`src/rtl/deb_defs.sv`:
```
// ============================================================================
//  Module      : deb_defs (package)
//  Description : Shared definitions for button debounce blocks: 2-bit FSM
//                state encodings and the default synchroniser depth and
//                stability window used by every button instance on the board.
//  Revision    : 1.0 - initial release
// ============================================================================
`default_nettype none

package deb_defs;

    // Debounce FSM state encodings (2-bit, legacy-compatible values)
    localparam logic [1:0] ST_IDLE_LO = 2'd0;
    localparam logic [1:0] ST_WAIT_HI = 2'd1;
    localparam logic [1:0] ST_IDLE_HI = 2'd2;
    localparam logic [1:0] ST_WAIT_LO = 2'd3;

    // Board-wide defaults for button conditioning
    localparam int DEB_SYNC_STAGES_DEF   = 2;
    localparam int DEB_STABLE_CYCLES_DEF = 50000;

endpackage : deb_defs

`default_nettype wire

```
`src/rtl/sync_ff_chain.sv`:
```
// ============================================================================
//  Module      : sync_ff_chain
//  Description : Multi-flop synchroniser for a single asynchronous input.
//                q is d delayed by exactly STAGES rising edges of CLK.
//  Ports       : CLK  - clock
//                rst  - synchronous active-high reset (clears every stage)
//                d    - asynchronous input
//                q    - synchronised output
//  Parameters  : STAGES - number of flops, 2..4
//  Revision    : 1.0 - initial release
// ============================================================================
`default_nettype none

module sync_ff_chain #(
    parameter int STAGES = 2
) (
    input  logic CLK,
    input  logic rst,
    input  logic d,
    output logic q
);

    logic [STAGES-1:0] chain_q;

    always_ff @(posedge CLK) begin
        if (rst) begin
            chain_q <= '0;
        end else begin
            chain_q <= {chain_q[STAGES-2:0], d};
        end
    end

    assign q = chain_q[STAGES-1];

endmodule : sync_ff_chain

`default_nettype wire

```
`src/rtl/debounce_toggle_gen.sv`:
```
// ============================================================================
//  Module      : debounce_toggle_gen
//  Description : Push-button conditioner. Synchronises a raw bouncing button,
//                qualifies every level change with a stability counter and
//                emits a one-cycle toggle-enable pulse T on each accepted
//                press, plus the debounced level.
//  Ports       : CLK       - board clock
//                rst       - synchronous active-high reset
//                btn_in    - raw asynchronous button level (active-high)
//                T         - one-cycle pulse per accepted press (registered)
//                btn_level - debounced button level (registered)
//                busy      - high while a level change is being qualified
//  Parameters  : SYNC_STAGES   - synchroniser depth, 2..4
//                STABLE_CYCLES - qualification window, >= 2
//  Build macro : DEB_RELEASE_PULSE_EN - when defined, an accepted release
//                also pulses T (hold-to-toggle downstream).
//  Revision    : 1.0 - initial release
// ============================================================================
`default_nettype none

module debounce_toggle_gen
    import deb_defs::*;
#(
    parameter int SYNC_STAGES   = DEB_SYNC_STAGES_DEF,
    parameter int STABLE_CYCLES = DEB_STABLE_CYCLES_DEF
) (
    input  logic CLK,
    input  logic rst,
    input  logic btn_in,
    output logic T,
    output logic btn_level,
    output logic busy
);

    localparam int CNT_W = $clog2(STABLE_CYCLES + 1);
    localparam logic [CNT_W-1:0] CNT_MAX = CNT_W'(STABLE_CYCLES - 1);
    localparam logic [CNT_W-1:0] CNT_ONE = CNT_W'(1);

`ifdef DEB_RELEASE_PULSE_EN
    localparam logic REL_PULSE = 1'b1;
`else
    localparam logic REL_PULSE = 1'b0;
`endif

    logic             sync_q;
    logic [1:0]       state_q, state_d;
    logic [CNT_W-1:0] cnt_q,   cnt_d;
    logic             level_q, level_d;
    logic             t_q,     t_d;
    logic             busy_q,  busy_d;

    sync_ff_chain #(
        .STAGES (SYNC_STAGES)
    ) u_sync (
        .CLK (CLK),
        .rst (rst),
        .d   (btn_in),
        .q   (sync_q)
    );

    // The IDLE state already counts the first differing sample (counter <= 1),
    // so acceptance happens on the STABLE_CYCLES-th consecutive differing sample.
    always_comb begin
        state_d = state_q;
        cnt_d   = cnt_q;
        level_d = level_q;
        t_d     = 1'b0;
        case (state_q)
            ST_IDLE_LO: begin
                if (sync_q) begin
                    state_d = ST_WAIT_HI;
                    cnt_d   = CNT_ONE;
                end else begin
                    cnt_d   = '0;
                end
            end
            ST_WAIT_HI: begin
                if (!sync_q) begin
                    state_d = ST_IDLE_LO;
                    cnt_d   = '0;
                end else if (cnt_q == CNT_MAX) begin
                    state_d = ST_IDLE_HI;
                    level_d = 1'b1;
                    t_d     = 1'b1;
                    cnt_d   = '0;
                end else begin
                    cnt_d   = cnt_q + CNT_ONE;
                end
            end
            ST_IDLE_HI: begin
                if (!sync_q) begin
                    state_d = ST_WAIT_LO;
                    cnt_d   = CNT_ONE;
                end else begin
                    cnt_d   = '0;
                end
            end
            ST_WAIT_LO: begin
                if (sync_q) begin
                    state_d = ST_IDLE_HI;
                    cnt_d   = '0;
                end else if (cnt_q == CNT_MAX) begin
                    state_d = ST_IDLE_LO;
                    level_d = 1'b0;
                    t_d     = REL_PULSE;
                    cnt_d   = '0;
                end else begin
                    cnt_d   = cnt_q + CNT_ONE;
                end
            end
            default: begin
                state_d = ST_IDLE_LO;
                cnt_d   = '0;
                level_d = 1'b0;
            end
        endcase
        // busy is registered alongside the state, so derive it from state_d
        busy_d = (state_d == ST_WAIT_HI) || (state_d == ST_WAIT_LO);
    end

    always_ff @(posedge CLK) begin
        if (rst) begin
            state_q <= ST_IDLE_LO;
            cnt_q   <= '0;
            level_q <= 1'b0;
            t_q     <= 1'b0;
            busy_q  <= 1'b0;
        end else begin
            state_q <= state_d;
            cnt_q   <= cnt_d;
            level_q <= level_d;
            t_q     <= t_d;
            busy_q  <= busy_d;
        end
    end

    assign T         = t_q;
    assign btn_level = level_q;
    assign busy      = busy_q;

endmodule : debounce_toggle_gen

`default_nettype wire

```
`config.mk`:
```
export PLATFORM = ihp-sg13g2
export DESIGN_NAME = debounce_toggle_gen
export DESIGN_NICKNAME = d
export VERILOG_FILES = /design/src/rtl/deb_defs.sv /design/src/rtl/sync_ff_chain.sv /design/src/rtl/debounce_toggle_gen.sv
export SDC_FILE = /design/constraint.sdc
export NUM_CORES = 1
export LEC_CHECK = 0
export ABC_CLOCK_PERIOD_IN_PS = 1600
export BUFFER_PORTS_ARGS = -buffer_cell sg13g2_buf_2
export CAP_MARGIN = 20
export CORE_AREA = 20 20 83 86
export CTS_BUF_LIST = sg13g2_buf_16
export CTS_CLUSTER_SIZE = 7
export DETAILED_ROUTE_END_ITERATION = 12
export DIE_AREA = 0 0 103 106
export HOLD_SLACK_MARGIN = 0.05
export PLACE_DENSITY = 0.72
export SLEW_MARGIN = 20
export SYNTH_ARGS = -nofsm -noshare
export SYNTH_HDL_FRONTEND = slang
export SYNTH_HIERARCHICAL = 1
export SYNTH_SLANG_ARGS = --single-unit
```
`constraint.sdc`:
```
create_clock -name CLK -period 1.6 [get_ports CLK]
set_clock_uncertainty 0.1 [all_clocks]
set_input_delay 0.08 -clock CLK [delete_from_list [all_inputs] [get_ports CLK]]
set_output_delay 0.08 -clock CLK [all_outputs]
set_load 0.03 [all_outputs]
```
Word level (Yosys, flattened, before mapping):

Cells that the tools add are included.

* register bits: 23
* input bits: 3
* output and inout port bits: 3
* logic and storage cells: 43

* add/sub/neg operators: 1
* eq/ne operators: 10
* multiplexer cells: 19
* bitwise gates (word level): 2
* reductions and logical operators: 5

Operators by type and width (number)
* $pmux W16 S4: 1
* $mux W16: 3
* $add A16 B1 Y16 const B: 1
* $eq A16 B16 Y1 const B: 1
* $mux W2: 6
* $pmux W2 S4: 1
* $mux W1: 7
* $eq A2 B2 Y1 const B: 3
* $ne A2 B2 Y1 const B: 3
* $reduce_and A5 Y1: 1
* $eq A2 B1 Y1 const B: 2
* $reduce_or A3 Y1: 1
* $logic_not A2 Y1: 1
* $ne A2 B1 Y1 const B: 1
* $not A1 Y1: 2
* $pmux W1 S2: 1
* $reduce_bool A2 Y1: 1
* $logic_or A1 B1 Y1: 1

Logic depth before layout (Yosys ltp):

Gate-level depths: netlist (run 1).

* depth in word-level cells: 6
* mapped depth: 5
* mapped depth without buffers: 4

Hierarchy:

The synthesis (run 1) kept the hierarchy.

By module, submodules not included
* debounce_toggle_gen: times used 1, cells an instance 113, area an instance 1903.3 um^2, sequential area each 979.8 um^2
* sync_ff_chain: times used 1, cells an instance 5, area an instance 123.4 um^2, sequential area each 98.0 um^2

Worst setup path after synthesis (run 1):

Ideal clock, no wire load.

* path kind: reg-to-reg
* from: register cnt_q[0]
* to: register level_q, in the netlist btn_level
* setup time: 0.124 ns
* arrival: 0.901 ns
* data required time: 1.376 ns
* slack: 0.475 ns
* cell stages (with the launch flop): 6
* path buffers: 1
* clock period less this slack: 1.125 ns
* path through: dfrbpq_1 nand4_1 buf_4 nor4_2 a21oi_1 or4_1

* word-level cells in the longest chain between the ends: 3
* elaborated cells between the ends (all ways): 4
* those cells by class: eq/ne: 3; reduce/logical: 1

Ends and longest elaborated chain
* start, declared: RTL line debounce_toggle_gen.sv:47 `logic [CNT_W-1:0] cnt_q, cnt_d;`
* start signal, assigned: RTL line debounce_toggle_gen.sv:130 `cnt_q <= cnt_d;`
* $eq A16 B16 Y1 *: RTL line debounce_toggle_gen.sv:81, debounce_toggle_gen.sv:102
* $ne A2 B2 Y1 (no line)
* $reduce_and A5 Y1 (no line) *
* end signal, assigned: RTL line debounce_toggle_gen.sv:131 `level_q <= level_d;`
* end, declared: RTL line debounce_toggle_gen.sv:48 `logic level_q, level_d;`

Every way passes the cells marked *; elsewhere a longest branch is shown, timed or not.
A chain may end at the register's enable or synchronous reset.

Worst setup path after layout (run 1):

* from: register cnt_q[4]
* to: register cnt_q[14]

* word-level cells in the longest chain between the ends: 4
* elaborated cells between the ends (all ways): 6
* those cells by class: add/sub: 1; eq/ne: 1; mux: 4

Ends and longest elaborated chain
* $add A16 B1 Y16 or $eq A16 B16 Y1 (tied branches)
* $mux W16 *: RTL line debounce_toggle_gen.sv:81, debounce_toggle_gen.sv:102
* $mux W16 (on tied branches): RTL line debounce_toggle_gen.sv:99, debounce_toggle_gen.sv:78
* $pmux W16 S4 *: RTL line debounce_toggle_gen.sv:68 `case (state_q)`

Marks and branches as above.

==> results of run 1 <==
==> power by group <==
| part | internal (uW) | switching, uW |
|---|---|---|
| sequential | 751 | 4.00 |
| clock | 458 | 169 |
| combinational | 10.4 | 17.1 |
==> metrics by stage <==
step / power (uW) / worst slack, ps / util, % / cell area [sq um]
6_report: 1410 / 331 / 65.3 / 2460
5_1_grt: 1440 / 213 / 65.3 / 2460
4_1_cts: 1420 / 332 / 65.3 / 2460
3_5_place_dp: 785 / 348 / 58.6 / 2210
3_3_place_gp: 785 / 394 / 58.6 / 2210
2_1_floorplan: 777 / 475 / - / 2170
==> worst paths after layout <==
| kind | start | to | slack (ps) | cells after the start |
|---|---|---|---|---|
| worst min register to register | u_sync/chain_q[0] | u_sync/chain_q[1] | 160 | 1 |
| worst max-delay path | cnt_q[4] | cnt_q[14] | 330 | 4 |
| worst max register to register | cnt_q[4] | cnt_q[14] | 330 | 4 |
| worst min-delay path | rst | cnt_q[0] | 120 | 5 |
==> critical path, delay by kind of cell (launching register included) <==
kind	cells	cell delay [ps]
xor+xnor	1	140
flops	1	250
simple gates	3	670
==> cell type report <==
cell class	instances	area, sq um	share of cell area, %
inverter	6	32.7	1.33
multi-input combinational	85	873	35.4
timing repair buffer	9	83.5	3.39
sequential	22	1080	43.7
clock inverter	2	10.9	0.442
tie	22	160	6.48
clock buffer	5	227	9.20
==> cell families (layout without fill, tap and decap cells) <==
family                    Yosys count  in the layout  share of synthesized area (%)
xor gates and xnor gates           16             16                           11.5
DFF                                22             22                           53.2
buffers and inverters               9             22                           3.04
and+or+nand+nor                    64             64                           28.7
other                               2             22                          0.716
AOI/OAI and AO/OA                   4              4                           1.97
muxes                               1              1                          0.895
==> cell usage after synthesis <==
cell,n
a21o_1,1
a21oi_1,3
and2_1,3
and3_1,1
and4_1,2
buf_1,2
buf_4,1
dfrbpq_1,22
inv_1,6
mux2_1,1
nand2_1,8
nand2b_1,1
nand3_1,7
nand4_1,4
nor2_1,20
nor2b_1,5
nor3_1,5
nor4_1,5
nor4_2,1
or3_1,1
or4_1,1
tiehi,2
xnor2_1,10
xor2_1,6
==> flip-flops by register name, indices dropped and copies added (netlist names) <==
name and cells:
state_q 2, T 1, btn_level 1, cnt_q 16, u_sync/chain_q 2
==> metal layers <==
layer / share of wire [%] / vias to the layer above / global-route usage (%) / wire length, microns
Metal1: - / 458 / - / -
Metal2: 59 / 358 / 11.8 / 1690
Metal3: 39 / 8 / 5.50 / 1120
Metal4: 1.3 / 0 / 0 / 36
Metal5: 0 / - / 0 / 0
==> layout by cell type, fill, tap and decap left out <==
| cell | instances |
|---|---|
| dfrbpq_1 | 22 |
| tiehi | 22 |
| nor2_1 | 20 |
| xnor2_1 | 10 |
| inv_1 | 8 |
| nand2_1 | 8 |
| nand3_1 | 7 |
| xor2_1 | 6 |
| nor2b_1 | 5 |
| nor4_1 | 5 |
| nor3_1 | 5 |
| buf_16 | 5 |
| buf_2 | 5 |
| nand4_1 | 4 |
| and2_1 | 3 |
| a21oi_1 | 3 |
| buf_1 | 3 |
| and4_1 | 2 |
| nor4_2 | 1 |
| a21o_1 | 1 |
| or3_1 | 1 |
| nand2b_1 | 1 |
| mux2_1 | 1 |
| and3_1 | 1 |
| or4_1 | 1 |
| dlygate4sd3_1 | 1 |
==> flow_summary.toml, run 1 <==
[run_status]
status = "completed"

[yosys]
postSynthAreaPerCell_sq_um = 17.2
yosysTopAreaCell = "dfrbpq_1"
ys_types = 24
yosys-top-cells-area = "dfrbpq_1 (53%), nor2_1 (7.2%), xnor2_1 (7.2%)"
synth_top_area_share_pct = 53.2
ys_warn_count = 4
yosysSeqAreaShare_pct = 53.2
yosys_register_bits = 22
postSynthCellCount = 118
synth_area_sq_um = 2030

[placed_design]
port_buffers = 5
placedCellCount = 143
dp_hpwl_mm = 2.06
routabilityCongestion = 0.456

[clocking]
htree_levels = 2
cts_root_buffer = "buf_16"
cts-hold-fix-buffers = 1
clock-sinks = 22
cts_setup_buffers = 0
path_clk_slew_ps = 20
cts_max_path_buffers = 2
ctsResizeCount = 0
cts_tree = "built"
clk_latency_ps = 130
cts_buffers = 5

[sta]
fin_hold_ws_ps = 122
drv_slew = 0
drv_fanout = 0
fmax_mhz = 788
min_period_ps = 1270
fin_crit_sh_pct = 79.3
tightest_slew_ps = 371
max_slew_margin_pct = 85.2
setup-violations-final = 0
finalHoldViolations = 0
grt_setup_unrepaired = "no"
setup_tns_ps = 0

[power_and_ir_drop]
p_leak_uw = 0.0954
pwr_density_cell_nw_per_um2 = 572
vdd_drop_max_uv = 3760

[floorplan]
design.core.area_sq_um = 3770
start_util_pct = 53.7
rows = 16
die_y_microns = 106
ioPinCount = 6
dieArea_sq_um = 10900
die_w_microns = 103
well_tap_count = 0

[grt]
grt_max_degree = 9
track_usage_pct = 4.08
grt_pass1_vias = 805
antenna_found_initial = 0
grt_remaining_overflow = 0
grt_pass1_wl_mm = 4.69

[routing]
wl_mm = 2.85
wire_per_inst_microns = 18.9
vias_per_cell = 5.46
drc = 0
drt_iter0_markers = 44
dr.pass1.iters = 4
vias = 824
final_antenna_net_count = 0

[critical_path]
crit_type = "register to register"
end_kind = "register"
start_kind = "register"
cp_cell_sequence = "nand4_1 > nor4_1 > xnor2_1 > nor2_1"
slowest_stage = "nand4_1"
max_stage_delay_ps = 360
cp_max_fo = 8
required_ps = 1510
critPathArrivalTime_ps = 1180

[layout]
layout-drive-gt1-share_pct = 7.28
nets = 154
fillers = 183
area_growth_pct = 21.6
instances_no_fill = 151
diodes = 0

[flow_run]
cap_violations = 0

[hold_path]
hold_class = "input pin to register"
Power figures use the tool's default switching activity.
==> inputs of run 2 (changes only) <==
--- a/config.mk
+++ b/config.mk
@@ -5,7 +5,8 @@
 export SDC_FILE = /design/constraint.sdc
 export NUM_CORES = 1
 export LEC_CHECK = 0
-export ABC_CLOCK_PERIOD_IN_PS = 1600
+export ABC_AREA = 1
+export ABC_CLOCK_PERIOD_IN_PS = 1100
 export BUFFER_PORTS_ARGS = -buffer_cell sg13g2_buf_2
 export CAP_MARGIN = 20
 export CORE_AREA = 20 20 83 86
@@ -14,7 +15,7 @@
 export DETAILED_ROUTE_END_ITERATION = 12
 export DIE_AREA = 0 0 103 106
 export HOLD_SLACK_MARGIN = 0.05
-export PLACE_DENSITY = 0.72
+export PLACE_DENSITY = 0.7
 export SLEW_MARGIN = 20
 export SYNTH_ARGS = -nofsm -noshare
 export SYNTH_HDL_FRONTEND = slang
==> constraint.sdc (replaced) <==
create_clock -name CLK -period 1.1 [get_ports CLK]
set_clock_uncertainty 0.1 [all_clocks]
set_input_delay 0.055 -clock CLK [delete_from_list [all_inputs] [get_ports CLK]]
set_output_delay 0.055 -clock CLK [all_outputs]
set_load 0.03 [all_outputs]
==> run 2 against run 1 <==
  * The flow now finishes with violations (negative setup slack)
  * Global-route usage increased by 0.87 points
  * Power increased by 44%
  * Sequential power increased by 44%
  * Clock power increased by 45%
  * Hold slack improved by 28 ps
  * Worst setup slack got worse by 670 ps
  * Combinational power increased by 16%
  * Largest cell class unchanged
==> flow_summary.toml, run 2 <==
[run_status]
status = "finished with violations"
violations = "negative setup slack"

[routing]
wl_mm = 4.06
vias = 1083
wl_metal2_mm = 2.46
drt_iter0_markers = 109
route.metal3.wl_mm = 1.27
wire_per_inst_microns = 19.4
final_antenna_net_count = 0
vias_per_cell = 5.18
metal4_length_microns = 334
drc = 0
dr.pass1.iters = 4

[critical_path]
end_kind = "register"
cp_max_fo = 4
start_kind = "register"
critPathArrivalTime_ps = 1350
crit_type = "register to register"
required_ps = 1010

[yosys]
ys_types = 21
yosys-top-cells-area = "dfrbpq_1 (58%), nor2_1 (7.8%), nor3_1 (7.3%)"
yosysSeqAreaShare_pct = 57.8
postSynthCellCount = 115
synth_area_sq_um = 1860
synth.top_cells.by_count = "dfrbpq_1 (22), inv_1 (21), nor2_1 (20)"
ys.flop_type = "dfrbpq_1"
ys_warn_count = 4
postSynthAreaPerCell_sq_um = 16.2
yosys_register_bits = 22
synth_top_area_share_pct = 57.8
yosysTopAreaCell = "dfrbpq_1"
yosysMostFrequentCell = "dfrbpq_1"

[placed_design]
placedInstanceArea_sq_um = 2370
port_buffers = 5
routabilityCongestion = 0.453
pre_cts_slack_ps = -247
dp_hpwl_mm = 2.52

[flow_run]
cap_violations = 0

[floorplan]
die_w_microns = 103
ioPinCount = 6
die_y_microns = 106
dieArea_sq_um = 10900
start_util_pct = 49.4
well_tap_count = 0
design.core.area_sq_um = 3770
rows = 16

[sta]
grt_setup_unrepaired = "yes"
drv_fanout = 0
tightest_slew_ps = 189
fmax_mhz = 697
fin_hold_ws_ps = 150
finalHoldViolations = 0
fin_crit_sh_pct = 131
max_slew_margin_pct = 92.5
timing.final.ws_setup_ps = -336
drv_slew = 0
setup-violations-final = 15
min_period_ps = 1440

[clocking]
clk_latency_ps = 130
path_clk_slew_ps = 20
clock-sinks = 22
cts_tree = "built"
cts_max_path_buffers = 2
cts_root_buffer = "buf_16"
htree_levels = 2
cts_buffers = 5

[power_and_ir_drop]
vdd_drop_max_uv = 9310
pwr_density_cell_nw_per_um2 = 675
p_leak_uw = 0.0740

[layout]
area_growth_pct = 61.7
fillers = 129
diodes = 0
largest-register = "cnt_q"
layout-drive-gt1-share_pct = 34.9
top_regs = "cnt_q x16, state_q x2, u_sync/chain_q x2"
multi_input_area_sq_um = 784
nets = 212
fin_area_sq_um = 3010
layout_commonest_cell = "buf_1"
largest_reg_flops = 16
mostFrequentLayoutCells = "buf_1 (47), tiehi (22), dfrbpq_1 (17)"
seq_area_sq_um = 1090

[grt]
grt_max_degree = 7
track_usage_pct = 4.95
grt_pass1_wl_mm = 5.85
grt_remaining_overflow = 0
grt_pass1_vias = 993
antenna_found_initial = 0

[hold_path]
hold_class = "register to register"
## run 2: metrics by stage
| step | utilization [%] | TNS (ps) | instances | power (uW) |
|---|---|---|---|---|
| after floorplan | - | -903 | 135 | 1110 |
| after global placement | 62.8 | -1200 | 182 | 1120 |
| after detailed placement | 62.8 | -2300 | 182 | 1120 |
| after CTS | 72.8 | -1980 | 198 | 2040 |
| after global routing | 79.9 | -3930 | 209 | 2070 |
| final | 79.9 | -2940 | 209 | 2030 |
## run 2: cells by family (layout without fill, tap and decap cells)
group	Yosys count	in the layout	share of synthesized area, %
xor gates and xnor gates	2	2	1.56
and+or+nand+nor	62	62	30.7
AOI/OAI and AO/OA	4	4	2.24
buffers and inverters	23	97	6.91
DFF	22	22	57.8
other	2	22	0.779
## run 2: report_power, final
group	total, uW	switching, uW	internal [uW]
Combinational	32.0	19.4	12.6
Clock	907	241	666
Sequential	1090	2.08	1090
Total	2030	263	1770
## run 2: repair_timing
action	4_1_cts	5_1_grt
resized for setup	14	43
setup buffers	6	14
setup endpoints to repair	19	19
hold buffers	3	0
endpoints found under the hold margin	5	0
pin swaps	2	11
## run 2: critical path, cell delays in order, from the launching register on
cell and delay [ps]:
dfrbpq_2 180, nand2_2 60, nor3_2 90, nand4_1 190, nor3_2 130, nand3_1 150, nor3_2 180, nand2_2 90
nand2b_2 40, nor2b_2 90
## run 2: worst paths after layout
path | startpoint | end | slack, ps | depth (start not counted)
setup / recovery | cnt_q[0] | cnt_q[15] | -340 | 9
hold / removal | u_sync/chain_q[0] | u_sync/chain_q[1] | 150 | 2
setup reg to reg | cnt_q[0] | cnt_q[15] | -340 | 9
hold reg to reg | u_sync/chain_q[0] | u_sync/chain_q[1] | 150 | 2
## run 2: final cells by class
class / count / area share [%]
Clock buffer: 5 / 7.53
Clock inverter: 2 / 0.361
Inverter: 23 / 5.36
Multi-Input combinational cell: 68 / 26.0
Sequential cell: 22 / 36.1
Tie cell: 22 / 5.30
Timing Repair Buffer: 67 / 19.4
## run 2: metal layers
| layer | share of wire (%) | global-route usage [%] | up-vias |
|---|---|---|---|
| Metal2 | 61 | 15.3 | 468 |
| Metal4 | 8.2 | 0.552 | 2 |
| Metal3 | 31 | 5.56 | 52 |
| Metal1 | - | - | 561 |
| Metal5 | 0 | 0 | - |
==> inputs of run 3 (changes only) <==
--- a/config.mk
+++ b/config.mk
@@ -5,7 +5,7 @@
 export SDC_FILE = /design/constraint.sdc
 export NUM_CORES = 1
 export LEC_CHECK = 0
-export ABC_AREA = 1
+export ABC_AREA = 0
 export ABC_CLOCK_PERIOD_IN_PS = 1100
 export BUFFER_PORTS_ARGS = -buffer_cell sg13g2_buf_2
 export CAP_MARGIN = 20
@@ -15,7 +15,7 @@
 export DETAILED_ROUTE_END_ITERATION = 12
 export DIE_AREA = 0 0 103 106
 export HOLD_SLACK_MARGIN = 0.05
-export PLACE_DENSITY = 0.7
+export PLACE_DENSITY = 0.75
 export SLEW_MARGIN = 20
 export SYNTH_ARGS = -nofsm -noshare
 export SYNTH_HDL_FRONTEND = slang
==> run 3 against run 2 <==
  * The flow still finishes with violations (negative setup slack)
  * Cell area decreased by 10%
  * Register-to-register slack improved by 320 ps
  * Global-route usage decreased by 0.93 points
  * Flip-flop and latch count unchanged
  * Routed wire length decreased by 23%
  * Power increased by 0.29%
  * Clock-buffer cell count unchanged
  * Via count decreased by 14%
  * First-iteration DRC count decreased by 77%
  * Die area unchanged
  * Critical endpoint is now cnt_q[11]
  * Largest power group unchanged
==> flow_summary.toml, run 3 (synthesized netlist as in run 1, its figures left out) <==
[routing]
maxUsedRoutingLayer = "Metal4"
vias_per_cell = 5.42
drc = 0
dr.pass1.iters = 4
wl_metal2_mm = 1.86
route.metal3.wl_mm = 1.12
drt_iter0_markers = 25
wire_per_inst_microns = 18.2
wl_mm = 3.12
vias = 926
final_antenna_net_count = 0
metal4_length_microns = 136

[grt]
antenna_found_initial = 0
grt_pass1_vias = 858
grt_max_degree = 9
grt_remaining_overflow = 0
track_usage_pct = 4.02
grt_pass1_wl_mm = 4.85

[critical_path]
cp_max_fo = 8
cp_cell_sequence = "nand4_1 > buf_2 > nor3_1 > xnor2_1 > nor2_1"
rrSetupSlack_ps = -10
r2r_start = "cnt_q[3]"
max_stage_delay_ps = 200
crit_type = "register to register"
crit_buf_inv = 1
worst-path-stages = 5
start_kind = "register"
critical_path.top_delay_family = "simple AND/OR/NAND/NOR gates"
critPathArrivalTime_ps = 1030
rr_endpoint = "cnt_q[11]"
slowest_stage = "dfrbpq_2"
setup.worst_path.end = "cnt_q[11]"
required_ps = 1020
reg2reg_depth = 5
end_kind = "register"
startpoint = "cnt_q[3]"

[clocking]
path_clk_slew_ps = 20
clock-sinks = 22
cts_max_path_buffers = 2
htree_levels = 2
cts_root_buffer = "buf_16"
cts_tree = "built"
clk_latency_ps = 130
cts_buffers = 5

[power_and_ir_drop]
vdd_drop_max_uv = 8280
p_leak_uw = 0.0819
pwr_density_cell_nw_per_um2 = 752

[layout]
largest_reg_flops = 16
largest-register = "cnt_q"
layout-drive-gt1-share_pct = 17.0
nets = 174
area_growth_pct = 33.8
fin_area_sq_um = 2710
mostFrequentLayoutCells = "tiehi (22), nor2_1 (20), dfrbpq_1 (18), buf_1 (18), xnor2_1 (10)"
diodes = 0
top_regs = "cnt_q x16, state_q x2, u_sync/chain_q x2"
instances_no_fill = 171
fillers = 170
layout_commonest_cell = "tiehi"

[run_status]
violations = "negative setup slack"
status = "finished with violations"

[floorplan]
rows = 16
die_y_microns = 106
well_tap_count = 0
ioPinCount = 6
start_util_pct = 53.7
dieArea_sq_um = 10900
die_w_microns = 103
design.core.area_sq_um = 3770

[sta]
drv_slew = 0
fmax_mhz = 898
min_period_ps = 1110
grt_setup_unrepaired = "yes"
finalHoldViolations = 0
tightest_slew_ps = 213
fin_hold_ws_ps = 110
fin_crit_sh_pct = 101
max_slew_margin_pct = 91.5
timing.final.ws_setup_ps = -14.0
setup-violations-final = 2
drv_fanout = 0

[placed_design]
routabilityCongestion = 0.453
placedInstanceArea_sq_um = 2300
placedCellCount = 155
dp_hpwl_mm = 2.09
port_buffers = 5

[flow_run]
cap_violations = 0

[hold_path]
hold_class = "input pin to register"
-- run 3: cell types whose count changed in the layout (fill, tap and decap cells not counted), sizes merged, moves of 3 or more --
cell,change
nor4,+4
xor2,+6
inv,-17
xnor2,+8
buf,-36
nand3,+4
and2,+3
nor3,-13
-- run 3: how the worst min path moves through the flow --
stage	from	end	slack [ps]	cells past startpoint
global placement	btn_in	u_sync/chain_q[0]	110	2
CTS	rst	state_q[0]	100	5
detailed placement	btn_in	u_sync/chain_q[0]	110	2
floorplan	rst	u_sync/chain_q[0]	8	1
finish	rst	state_q[0]	110	5
global route	rst	state_q[0]	120	5
-- run 3: worst min-delay path, stage by stage --
cell and delay (ps):
buf_2 60, inv_1 50, and2_1 70, inv_1 40
nor2_1 40
-- run 3: cell type report --
class                           instances  area [sq um]  area share [%]
Clock buffer                            5           227            8.37
Clock inverter                          2          10.9           0.402
Inverter                                6          32.7            1.20
Sequential cell                        22          1090            40.0
Timing Repair Buffer                   29           249            9.17
Multi-Input combinational cell         85           947            34.9
Tie cell                               22           160            5.89
-- run 3: routing by layer --
metal	vias to the layer above	GRT usage [%]
Metal5	-	0
Metal2	386	11.3
Metal1	500	-
Metal3	40	5.66
Metal4	0	0
-- run 3: metrics by stage --
step	util [%]	worst slack, ps	TNS, ps	power (uW)
final	71.8	-14.0	-19.2	2040
after global routing	71.8	-78.5	-383	2090
after CTS	68.7	-14.8	-50.5	2050
after detailed placement	60.9	-47.0	-170	1140
after global placement	60.9	-33.6	-81.0	1140
after floorplan	-	3.90	0	1130
-- run 3: timing repair --
action	CTS	global route
setup buffers	4	4
endpoints found under the setup margin	10	14
pin swaps	4	6
hold endpoints to repair	1	0
hold buffers	1	0
gates resized for setup	7	11
-- run 3: where the power goes --
part | switching [uW] | total (uW) | internal (uW)
logic | 25.5 | 41.8 | 16.2
clock network | 233 | 899 | 666
registers | 5.16 | 1100 | 1090
